$ cat config.mk
export PLATFORM = ihp-sg13g2
export DESIGN_NAME = x_demux_align_alct
export DESIGN_NICKNAME = d
export VERILOG_FILES = /design/src/rtl/alct_demux_pkg.sv /design/src/rtl/x_delay_tap.sv /design/src/rtl/x_demux_align_alct.sv
export SDC_FILE = /design/constraint.sdc
export NUM_CORES = 1
export LEC_CHECK = 0
export ABC_CLOCK_PERIOD_IN_PS = 34400
export BUFFER_PORTS_ARGS = -buffer_cell sg13g2_buf_2
export CAP_MARGIN = 20
export CORE_ASPECT_RATIO = 2
export CORE_MARGIN = 17
export CORE_UTILIZATION = 35
export CTS_BUF_LIST = sg13g2_buf_2
export DETAILED_ROUTE_END_ITERATION = 6
export GPL_TIMING_DRIVEN = 0
export PLACE_DENSITY = 0.5
export SETUP_SLACK_MARGIN = 0.1
export SLEW_MARGIN = 15
export SYNTH_ARGS = -nofsm -noshare
export SYNTH_HDL_FRONTEND = slang
export SYNTH_SLANG_ARGS = --single-unit
$ cat constraint.sdc
create_clock -name clock -period 34.4 [get_ports clock]
set_input_delay 6.88 -clock clock [delete_from_list [all_inputs] [get_ports clock]]
set_output_delay 6.88 -clock clock [all_outputs]
set_load 0.02 [all_outputs]
$ cat src/rtl/alct_demux_pkg.sv
// Shared FSM encoding and counter sizing for the ALCT demux aligner.
package alct_demux_pkg;

    typedef enum logic [2:0] {
        StIdle,
        StHunt,
        StSettle,
        StLock,
        StFail
    } state_t;

    localparam int unsigned ErrW = 16;
    localparam logic [ErrW-1:0] ErrMax = '1;

    // Bits needed to hold the values 0..n.
    function automatic int unsigned cnt_width(input int unsigned n);
        return (n < 2) ? 1 : $clog2(n + 1);
    endfunction

endpackage

$ cat src/rtl/x_delay_tap.sv
// Whole-cycle delay line with a selectable tap; sel=0 passes din straight through.
module x_delay_tap #(
    parameter int unsigned WIDTH = 16,
    parameter int unsigned DEPTH = 16,
    localparam int unsigned SELW = $clog2(DEPTH)
) (
    input  logic             clock,
    input  logic             reset,
    input  logic [WIDTH-1:0] din,
    input  logic [SELW-1:0]  sel,
    output logic [WIDTH-1:0] dout
);

    // line[i] holds din delayed by i+1 clocks
    logic [WIDTH-1:0] line [DEPTH-1];
    logic [WIDTH-1:0] taps [DEPTH];

    always_ff @(posedge clock or posedge reset) begin
        if (reset) begin
            for (int i = 0; i < DEPTH - 1; i++) line[i] <= '0;
        end else begin
            line[0] <= din;
            for (int i = 1; i < DEPTH - 1; i++) line[i] <= line[i-1];
        end
    end

    always_comb begin
        taps[0] = din;
        for (int i = 1; i < DEPTH; i++) taps[i] = line[i-1];
    end

    assign dout = taps[sel];

endmodule

$ cat src/rtl/x_demux_align_alct.sv
// Half-cycle swap, selectable delay and training-pattern alignment FSM for ALCT demux data.
module x_demux_align_alct
    import alct_demux_pkg::*;
#(
    parameter int unsigned      WIDTH    = 16,
    parameter int unsigned      MXDLY    = 4,
    parameter logic [WIDTH-1:0] PAT1ST   = 16'hA5A5,
    parameter logic [WIDTH-1:0] PAT2ND   = 16'h5A5A,
    parameter int unsigned      LOCK_CNT = 8,
    parameter int unsigned      MAX_TRY  = 16
) (
    input  logic             clock,
    input  logic             reset,
    input  logic             clr,
    input  logic [WIDTH-1:0] din1st,
    input  logic [WIDTH-1:0] din2nd,
    input  logic             posneg,
    input  logic [MXDLY-1:0] delay,
    input  logic             train_en,
    output logic [WIDTH-1:0] dout1st,
    output logic [WIDTH-1:0] dout2nd,
    output logic             swap,
    output logic             locked,
    output logic             align_fail,
    output logic [ErrW-1:0]  err_cnt
);

    localparam int unsigned MW = cnt_width(LOCK_CNT);
    localparam int unsigned TW = cnt_width(MAX_TRY);

    logic [WIDTH-1:0] din2nd_prev, a1, a2, d1, d2;
    logic             match;
    state_t           state;
    logic [MW-1:0]    match_cnt;
    logic [TW-1:0]    try_cnt;
    logic             settle_cnt;
    logic             train_prev;

    always_ff @(posedge clock or posedge reset) begin
        if (reset) begin
            din2nd_prev <= '0;
            a1          <= '0;
            a2          <= '0;
        end else begin
            din2nd_prev <= din2nd;
            if (swap) begin
                a1 <= din2nd_prev;
                a2 <= din1st;
            end else begin
                a1 <= din1st;
                a2 <= din2nd;
            end
        end
    end

    x_delay_tap #(.WIDTH(WIDTH), .DEPTH(2**MXDLY)) u_dly1 (
        .clock (clock),
        .reset (reset),
        .din   (a1),
        .sel   (delay),
        .dout  (d1)
    );

    x_delay_tap #(.WIDTH(WIDTH), .DEPTH(2**MXDLY)) u_dly2 (
        .clock (clock),
        .reset (reset),
        .din   (a2),
        .sel   (delay),
        .dout  (d2)
    );

    always_ff @(posedge clock or posedge reset) begin
        if (reset) begin
            dout1st <= '0;
            dout2nd <= '0;
        end else if (clr) begin
            dout1st <= '0;
            dout2nd <= '0;
        end else begin
            dout1st <= d1;
            dout2nd <= d2;
        end
    end

    assign match = (a1 == PAT1ST) && (a2 == PAT2ND);

    always_ff @(posedge clock or posedge reset) begin
        if (reset) begin
            state      <= StIdle;
            swap       <= 1'b0;
            locked     <= 1'b0;
            align_fail <= 1'b0;
            err_cnt    <= '0;
            match_cnt  <= '0;
            try_cnt    <= '0;
            settle_cnt <= 1'b0;
            // Treat train_en as already high so a level held through reset is not a rising edge
            train_prev <= 1'b1;
        end else begin
            train_prev <= train_en;
            if (train_en && !train_prev) begin
                state      <= StHunt;
                locked     <= 1'b0;
                align_fail <= 1'b0;
                err_cnt    <= '0;
                match_cnt  <= '0;
                try_cnt    <= '0;
            end else begin
                case (state)
                    StIdle: begin
                        swap   <= posneg;
                        locked <= 1'b0;
                    end
                    StHunt: begin
                        if (!train_en) begin
                            state <= StIdle;
                        end else if (match) begin
                            if (match_cnt == MW'(LOCK_CNT - 1)) begin
                                state  <= StLock;
                                locked <= 1'b1;
                            end else begin
                                match_cnt <= match_cnt + 1'b1;
                            end
                        end else begin
                            match_cnt  <= '0;
                            swap       <= ~swap;
                            try_cnt    <= try_cnt + 1'b1;
                            settle_cnt <= 1'b0;
                            if (try_cnt == TW'(MAX_TRY - 1)) begin
                                state      <= StFail;
                                align_fail <= 1'b1;
                            end else begin
                                state <= StSettle;
                            end
                        end
                    end
                    StSettle: begin
                        // Two idle clocks let the swapped data reach a1/a2 before comparing
                        if (!train_en) state <= StIdle;
                        else if (settle_cnt) state <= StHunt;
                        else settle_cnt <= 1'b1;
                    end
                    StLock: begin
                        locked <= 1'b1;
                        if (train_en && !match && (err_cnt != ErrMax)) err_cnt <= err_cnt + 1'b1;
                    end
                    StFail: begin
                        locked     <= 1'b0;
                        align_fail <= 1'b1;
                        if (!train_en) state <= StIdle;
                    end
                    default: state <= StIdle;
                endcase
            end
        end
    end

endmodule

==> results of run 1 <==
cell type report:
cell class	instances	area, sq um
sequential	593	29050
timing repair buffer	233	1847
inverter	21	114.3
fill	6376	66480
antenna	1	5.443
buffer	60	593.3
clock buffer	177	1606
clock inverter	46	263.1
multi-input combinational	389	8722
worst max-delay path, stage by stage:
cell	delay, ns
buf_2	0.08
buf_4	0.14
buf_1	0.39
buf_4	0.24
buf_1	0.39
mux4_1	0.34
mux4_1	0.20
nor2b_1	0.08
flip-flops by register name, summed over array words and instances (netlist names), 3 cells and up:
signal and flops:
err_cnt 16, match_cnt 4, din2nd_prev 16, a1 16, state 3, u_dly2.line 240
u_dly1.line 240, dout2nd 16, try_cnt 5, a2 16, dout1st 16
worst max-delay path by stage:
stage	startpoint	to	slack, ns
after floorplan	reset	a1[0]	17.36
after global placement	reset	u_dly1.line[10]	13.66
after detailed placement	delay[2]	dout2nd[14]	25.47
after CTS	delay[2]	dout2nd[6]	26.15
after global routing	delay[2]	dout2nd[6]	26.16
final	delay[2]	dout2nd[6]	26.13
per-layer routing:
metal	track usage	vias up
Metal2	0.1908	5311
Metal3	0.09040	104
Metal4	0.0004758	0
Metal5	0	-
Metal1	-	5395
through the flow:
stage | setup WS [ns] | total power [mW]
floorplan | 17.36 | 1.353
global placement | 13.66 | 1.425
detailed placement | 25.47 | 1.382
CTS | 26.15 | 1.643
global route | 26.16 | 1.692
finish | 26.13 | 1.637
synthesized netlist by cell type (7+ instances only):
cell      number
xnor2_1       15
mux4_1       160
buf_1         31
buf_2         18
nor2b_1       49
nor3_1         7
nand2_1       10
nor2_1        18
dfrbpq_1     593
nand4_1       12
o21ai_1       14
inv_1         21
nand3_1        7
mux2_1        36
nor2_2        10
a21oi_1       14
cells by family (layout without fill, tap and decap cells):
group	Yosys count	in the layout	synth area share
xor+xnor	15	15	0.005658
flops	593	593	0.7550
buf+inv	81	537	0.01839
mux	196	196	0.1754
simple gates	142	142	0.03654
compound gates	36	36	0.009049
other cells	0	1	0
power by group:
group          internal [mW]  switching (mW)  total (mW)
clock                  0.106           0.164       0.274
combinational         0.0862          0.0628       0.149
sequential              1.16          0.0562        1.21
==> run_results.csv, run 1 <==
group,metric,value,unit
critical_path,required,34.88,ns
floorplan,ios,92,
critical_path,reg2reg_depth,9,
floorplan,core_area,108700,sq um
clock_tree,clk_latency,0.63,ns
critical_path,cp-end-kind,"flip-flop",
placement,post-dp-hpwl,51.67,mm
synth,ys_ff_latch,593,
synth,avgSynthCellArea,36.20,sq um
clock_tree,clockRootBuffer,"buf_2",
sta,finalCritPeriodShare,0.2403,
detailed_routing,dr_total_vias,10810,
synth,synthTopCellsByArea,"dfrbpq_1 (75%), mux4_1 (16%), mux2_1 (1.7%)",
detailed_routing,wl,69.31,mm
layout,fin_area,42200,sq um
clock_tree,path_clk_slew,0.06,ns
sta,rsz0062_at_grt,"no",
critical_path,critical_path.max_fanout,8,
grt,grt_pass1_vias,12030,
sta,slew_headroom,0.7814,
layout,layout.cells.non_filler,1520,
synth,synth_ff_type,"dfrbpq_1",
detailed_routing,first_iter_violations,461,
sta,drv_fanout,1,
hold_path,hp-start,"u_dly1.line[125]",
detailed_routing,routed.top_layer,"Metal4",
critical_path,reg2reg_to,"match_cnt[2]",
detailed_routing,drc,0,
sta,setup_viol,0,
clock_tree,holdBufCountCts,0,
sta,tns,0,ns
grt,gr-total-overflow,0,
detailed_routing,route.metal3.wl,25.90,mm
synth,synth_top_cell_area_share,0.7550,
sta,hold-worst-slack,0.1785,ns
grt,antenna_found_initial,7,
critical_path,r2r_start,"a2[14]",
synth,synth_top_cell_by_area,"dfrbpq_1",
floorplan,taps,0,
sta,drv_slew,0,
detailed_routing,first_pass_iters,4,
critical_path,critPathArrivalTime,8.75,ns
flow_run,maxCapViolations,0,
floorplan,dieHeight,502.9,um
synth,ys_seq_area_frac,0.7550,
power_and_ir_drop,p_leak,4406,nW
placement,placed_cell_area,40330,sq um
clock_tree,cts_max_level,5,
detailed_routing,metal2Wirelength,42.56,mm
clock_tree,cts_tree,"built",
hold_path,hold_depth,0,
layout,final_common_cell,"dfrbpq_1",
clock_tree,cts_buffer_depth,4,
placement,place_congestion,0.5207,
layout,nets,1508,
clock_tree,ctsResizeCount,0,
floorplan,rows,123,
layout,drive_gt1_frac,0.2120,
grt,grt_max_degree,17,
layout,syn2layout_area_growth,9.671,%
detailed_routing,dr_wl_metal4,852,um
sta,worst_clock_skew,0.03727,ns
synth,synth.net_count,1104,
clock_tree,cts-buffers-inserted,169,
synth,yosysWarningCount,1,
placement,dp.cells,1296,
detailed_routing,ant_nets,0,
synth,syn_area,38480,sq um
critical_path,cp-start-kind,"input port",
placement,port_buffers,86,
detailed_routing,routedWlPerCell,45.60,um
floorplan,die-area,135000,sq um
clock_tree,postCtsSetupBuffers,0,
power_and_ir_drop,ir_drop,432.6,uV
sta,fmax,121.0,MHz
clock_tree,numClockSinks,593,
outcome,violations,"fanout limit",
sta,worst_slew_pin_slew,0.5481,ns
grt,grt.total_usage,0.06770,
synth,synthesis.instances,1063,
synth,synth_cell_types,32,
outcome,status,"finished, violations left",
floorplan,die_width,268.5,um
critical_path,path_class,"in -> reg",
detailed_routing,routed_via_density,7.112,
critical_path,reg2reg_slack,32.44,ns
hold_path,min_path_type,"reg -> reg",
sta,finalHoldViolCount,0,
sta,period_minus_slack,8.266,ns
layout,fin_util,0.3883,
hold_path,min_to,"u_dly1.line[109]",
power_and_ir_drop,cellPowerDensity,38.80,nW/um^2
layout,final_cell_mix,"dfrbpq_1 (593), buf_2 (281), buf_1 (178), mux4_1 (160), inv_1 (60)",
floorplan,start_util,0.3541,
grt,grt_first_pass_wirelength,101.3,mm
(Power assumes the default switching activity.)
==> inputs of run 2 (changes only) <==
ABC_CLOCK_PERIOD_IN_PS = 7300   (was 34400)
PLACE_DENSITY = 0.52   (was 0.5)
clock period = 7.3 ns   (was 34.4 ns; I/O delays follow)
==> run_results.csv, run 2 (same netlist as run 1, synthesis figures left out) <==
group,metric,value,unit
floorplan,ios,92,
clock_tree,path_clk_slew,0.06,ns
clock_tree,cts-buffers-inserted,166,
sta,worst_slew_pin_slew,0.5396,ns
layout,final_cell_mix,"dfrbpq_1 (593), buf_2 (281), buf_1 (179), mux4_1 (160), inv_1 (66)",
detailed_routing,routed_via_density,7.128,
critical_path,reg2reg_depth,9,
critical_path,setup.worst_path.start,"delay[2]",
sta,period_minus_slack,2.841,ns
critical_path,critPathArrivalTime,3.34,ns
sta,slew_headroom,0.7848,
critical_path,required,7.80,ns
floorplan,die_width,268.5,um
detailed_routing,wl,69.06,mm
floorplan,core_area,108700,sq um
clock_tree,clk_latency,0.63,ns
sta,setup_viol,0,
hold_path,min_path_type,"reg -> reg",
sta,worst_clock_skew,0.03263,ns
critical_path,cp-start-kind,"input port",
sta,drv_slew,0,
clock_tree,ctsResizeCount,0,
layout,final_common_cell,"dfrbpq_1",
critical_path,critical_path.max_fanout,8,
power_and_ir_drop,ir_drop,1584,uV
sta,finalCritPeriodShare,0.3892,
power_and_ir_drop,cellPowerDensity,182.4,nW/um^2
detailed_routing,drc,0,
floorplan,start_util,0.3541,
sta,fmax,352.0,MHz
clock_tree,cts_tree,"built",
layout,drive_gt1_frac,0.2089,
placement,place_congestion,0.5348,
sta,finalHoldViolCount,0,
detailed_routing,ant_nets,0,
layout,reg_top3,"u_dly1.line: 240 flops, u_dly2.line: 240 flops",
critical_path,path_class,"in -> reg",
critical_path,cp-end-kind,"flip-flop",
layout,syn2layout_area_growth,9.699,%
critical_path,reg2reg_to,"match_cnt[2]",
grt,grt_pass1_vias,12020,
floorplan,taps,0,
outcome,violations,"fanout limit",
detailed_routing,dr_total_vias,10860,
sta,rsz0062_at_grt,"no",
grt,grt.total_usage,0.06711,
power_and_ir_drop,p_leak,4419,nW
outcome,status,"finished, violations left",
grt,grt_first_pass_wirelength,100.2,mm
clock_tree,cts_buffer_depth,4,
clock_tree,numClockSinks,593,
clock_tree,holdBufCountCts,0,
hold_path,hold_depth,0,
grt,gr-total-overflow,0,
grt,antenna_found_initial,3,
floorplan,dieHeight,502.9,um
placement,port_buffers,86,
detailed_routing,first_pass_iters,5,
critical_path,reg2reg_slack,5.36,ns
sta,hold-worst-slack,0.1821,ns
layout,nets,1506,
sta,drv_fanout,1,
power_and_ir_drop,fin_total_pwr,7.699,mW
detailed_routing,routedWlPerCell,45.34,um
clock_tree,clockRootBuffer,"buf_2",
floorplan,rows,123,
critical_path,r2r_start,"a2[11]",
floorplan,die-area,135000,sq um
detailed_routing,first_iter_violations,440,
critical_path,critPathCapture,"dout2nd[8]",
grt,grt_max_degree,17,
flow_run,maxCapViolations,0,
clock_tree,cts_max_level,5,
clock_tree,postCtsSetupBuffers,0,
placement,post-dp-hpwl,51.66,mm
[run 2: changes by cell type in the layout (fill, tap and decap cells not counted)]
cell   change
buf_1      +1
inv_2      -4
inv_1      +6
[run 2: layout make-up]
class | instances | area (sq um)
Clock inverter | 48 | 264.9
Timing Repair Buffer | 234 | 1854
Antenna cell | 1 | 5.443
Fill cell | 6289 | 66470
Clock buffer | 177 | 1606
Inverter | 21 | 116.1
Buffer | 60 | 593.3
Sequential cell | 593 | 29050
Multi-Input combinational cell | 389 | 8722
[run 2: worst min path at each step]
stage	from	end	slack (ns)
floorplan	u_dly1.line[16]	u_dly1.line[0]	0.19
global placement	u_dly2.line[94]	u_dly2.line[78]	0.19
detailed placement	u_dly2.line[25]	u_dly2.line[9]	0.20
CTS	u_dly2.line[122]	u_dly2.line[106]	0.18
global route	u_dly2.line[122]	u_dly2.line[106]	0.19
finish	u_dly2.line[143]	u_dly2.line[127]	0.18
[run 2: report_power, final]
group	internal [mW]	switching, mW	total, mW
Sequential	5.46	0.266	5.72
Combinational	0.406	0.297	0.703
Clock	0.500	0.770	1.27
Total	6.36	1.33	7.70
[run 2: worst max-delay path, cell delays in order]
cell and delay (ns):
buf_2 0.07, buf_4 0.13, buf_1 0.39, buf_4 0.26
buf_1 0.40, mux4_1 0.34, mux4_1 0.20, nor2b_1 0.08
[run 2: per-layer routing]
metal / wire length [um] / global-route usage / up-vias / share of wire
Metal1: - / - / 5405 / -
Metal2: 42010 / 0.1879 / 5341 / 0.61
Metal3: 25960 / 0.08967 / 110 / 0.38
Metal4: 1091 / 0.001681 / 0 / 0.016
Metal5: 0 / 0 / - / 0
[run 2: metrics by stage]
step | instances | TNS (ns) | utilization | setup WS [ns] | cell area [sq um]
global route | 1522 | 0 | 0.3883 | 4.490 | 42210
finish | 1523 | 0 | 0.3884 | 4.459 | 42210
global placement | 1149 | -595.43 | 0.3612 | -1.637 | 39260
CTS | 1522 | 0 | 0.3883 | 4.462 | 42210
detailed placement | 1297 | 0 | 0.3711 | 3.789 | 40340
floorplan | 1063 | 0 | - | 0.6316 | 38480
==> inputs of run 3 (changes only) <==
ABC_AREA = 1   (was not set)
ABC_CLOCK_PERIOD_IN_PS = 2400   (was 7300)
PLACE_DENSITY = 0.51   (was 0.52)
clock period = 2.4 ns   (was 7.3 ns; I/O delays follow)
==> run_results.csv, run 3 <==
group,metric,value,unit
synth,ys_ff_latch,593,
synth,synth.net_count,1991,
critical_path,crit_path_frequent_cell,"buf_1",
synth,synth-simple-area-share,0.1935,
synth,avgSynthCellArea,21.07,sq um
sta,finalHoldViolCount,0,
sta,finalCritPeriodShare,0.9104,
power_and_ir_drop,switching_share,0.1944,
hold_path,min_path_type,"in -> reg",
synth,netlist_top_cells_count,"dfrbpq_1 (593), nand3_1 (383), nand2b_1 (371)",
synth,synth_xor_area_frac,0.001413,
detailed_routing,first_pass_iters,6,
layout,drive_gt1_frac,0.1158,
floorplan,core_area,116100,sq um
detailed_routing,first_iter_violations,1470,
critical_path,crit_family,"buffers and inverters",
layout,nets,2501,
layout,final_common_cell,"dfrbpq_1",
floorplan,dieHeight,518.6,um
layout,reg_top3,"u_dly1.line: 240 flops, u_dly2.line: 240 flops",
grt,antenna_found_initial,7,
sta,slew_headroom,0.8127,
clock_tree,path_clk_slew,0.06,ns
sta,drv_slew,0,
sta,tns,0,ns
grt,grt_max_degree,17,
sta,drv_fanout,1,
grt,gr-total-overflow,0,
layout,diodes,0,
layout,syn2layout_area_growth,11.71,%
synth,synth_cell_types,29,
placement,post-dp-hpwl,86.35,mm
critical_path,cp_num_buf_inv,9,
placement,place_congestion,0.5158,
synth,synth_top_cell_by_area,"dfrbpq_1",
floorplan,start_util,0.3538,
power_and_ir_drop,p_leak,4597,nW
synth,yosysWarningCount,1,
sta,fmax,457.7,MHz
power_and_ir_drop,clkPwrFrac,0.168,
sta,rsz0062_at_grt,"yes",
critical_path,cp-start-kind,"input port",
layout,fillers,7166,
placement,placed_cell_area,43460,sq um
power_and_ir_drop,seqPwrFrac,0.726,
power_and_ir_drop,p_int,19.38,mW
clock_tree,cts_max_level,5,
clock_tree,cts_tree,"built",
floorplan,taps,0,
power_and_ir_drop,comb_power_share,0.106,
critical_path,required,2.90,ns
floorplan,rows,127,
synth,synth_mux_area_frac,0.01325,
synth,ys_seq_area_frac,0.7070,
detailed_routing,ant_nets,0,
power_and_ir_drop,p_switching,4.678,mW
critical_path,crit_slowest_cell,"a21oi_1",
synth,synthTopCellsByArea,"dfrbpq_1 (71%), nand3_1 (8.5%), nand2b_1 (8.2%)",
critical_path,timing.critical_path.cells,"buf_1 > buf_1 > inv_1 > buf_1 > buf_1 > buf_1 > buf_1 > buf_1 > buf_2 > a21oi_1 > o21ai_1 > nand3_1 > nand3_1 > a21oi_1",
sta,setup_viol,0,
critical_path,critical_path.max_fanout,8,
placement,port_buffers,85,
layout,fin_area,45900,sq um
outcome,violations,"fanout limit",
detailed_routing,dr_total_vias,17340,
grt,grt_pass1_vias,16920,
detailed_routing,routedWlPerCell,44.01,um
grt,grt_first_pass_wirelength,153.0,mm
detailed_routing,drc,0,
floorplan,ios,92,
synth,synth_comb_area_leader,"simple AND/OR/NAND/NOR gates",
floorplan,die-area,143300,sq um
critical_path,path_class,"in -> reg",
layout,final_cell_mix,"dfrbpq_1 (593), nand3_1 (383), nand2b_1 (371), buf_1 (332), buf_2 (264)",
critical_path,critPathArrivalTime,2.68,ns
sta,worst_clock_skew,0.04814,ns
layout,layout.cells.non_filler,2512,
detailed_routing,routed_via_density,6.904,
grt,grt.total_usage,0.09975,
synth,synth_top_cell_area_share,0.7070,
synth,synth_ff_type,"dfrbpq_1",
clock_tree,clockRootBuffer,"buf_2",
outcome,status,"finished, violations left",
power_and_ir_drop,ir_drop,12340,uV
critical_path,cp-end-kind,"flip-flop",
sta,period_minus_slack,2.185,ns
synth,synth.most_common_cell,"dfrbpq_1",
floorplan,die_width,276.3,um
clock_tree,cts_buffer_depth,4,
detailed_routing,wl,110.5,mm
critical_path,slowest_delay,0.31,ns
placement,dp.cells,2253,
sta,worst_slew_pin_slew,0.4696,ns
synth,synthesis.instances,1950,
power_and_ir_drop,cellPowerDensity,524.2,nW/um^2
flow_run,maxCapViolations,0,
clock_tree,cts-buffers-inserted,171,
synth,syn_area,41090,sq um
synth,synth_compound_area_frac,0.04813,
clock_tree,numClockSinks,593,
clock_tree,clk_latency,0.68,ns
run 3: worst paths after layout:
kind / slack [ns] / depth (start not counted) / endpoint / startpoint
setup / recovery: 0.22 / 14 / dout2nd[10] / delay[2]
hold / removal: 0.13 / 2 / train_prev / train_en
setup reg to reg: 0.28 / 14 / err_cnt[0] / err_cnt[1]
hold reg to reg: 0.18 / 0 / u_dly2.line[149] / u_dly2.line[165]
max in group asynchronous: 1.05 / 7 / u_dly1.line[122] / reset
min in group asynchronous: 0.40 / 4 / u_dly2.line[216] / reset
run 3: stage by stage:
step | hold slack, ns | power [mW] | setup WS, ns | utilization
finish | 0.1269 | 24.06 | 0.2150 | 0.3952
global route | 0.02106 | 24.89 | 0.09399 | 0.3952
CTS | 0.003791 | 24.02 | 0.1711 | 0.3927
detailed placement | 0.1929 | 20.18 | -0.6835 | 0.3742
global placement | 0.1916 | 20.05 | -1.116 | 0.3606
floorplan | 0.1910 | 19.04 | 0.4167 | -
run 3: timing repair:
| item | CTS | global route |
|---|---|---|
| hold endpoints to repair | 19 | 33 |
| endpoints found under the setup margin | 2 | 11 |
| gates cloned | 0 | 0 |
| gates resized for setup | 2 | 1 |
| pin swaps | 0 | 2 |
| hold buffers | 16 | 17 |
| setup buffers | 0 | 1 |
run 3: per-layer routing:
layer   GRT usage  vias up  share of wire  routed length (um)
Metal5          0        -         0.0018                 199
Metal4    0.01832       14          0.093               10300
Metal3     0.1248      797           0.35               38980
Metal2     0.2726     8472           0.55               61060
Metal1          -     8059              -                   -
run 3: cell families (layout without fill, tap and decap cells):
group                     count (synthesis)  in the layout
buffers and inverters                   224            786
muxes                                    30             30
xor gates and xnor gates                  4              4
DFF                                     593            593
AOI/OAI and AO/OA                       213            213
and+or+nand+nor                         886            886
run 3: power groups by stage:
stage / Combinational, mW / Sequential, mW / Clock, mW
floorplan: 1.71 / 17.3 / 0
detailed placement: 2.50 / 17.7 / 0
global placement: 2.33 / 17.7 / 0
global route: 2.79 / 17.6 / 4.45
CTS: 2.53 / 17.5 / 3.99
finish: 2.56 / 17.5 / 4.03
run 3: cell type report:
type | count | area [sq um] | share of cell area
buffer | 122 | 947.1 | 0.02063
clock buffer | 177 | 1606 | 0.03498
clock inverter | 48 | 270.3 | 0.005890
inverter | 102 | 575.2 | 0.01253
multi-input combinational | 1133 | 10540 | 0.2297
sequential | 593 | 29050 | 0.6329
timing repair buffer | 337 | 2910 | 0.06340
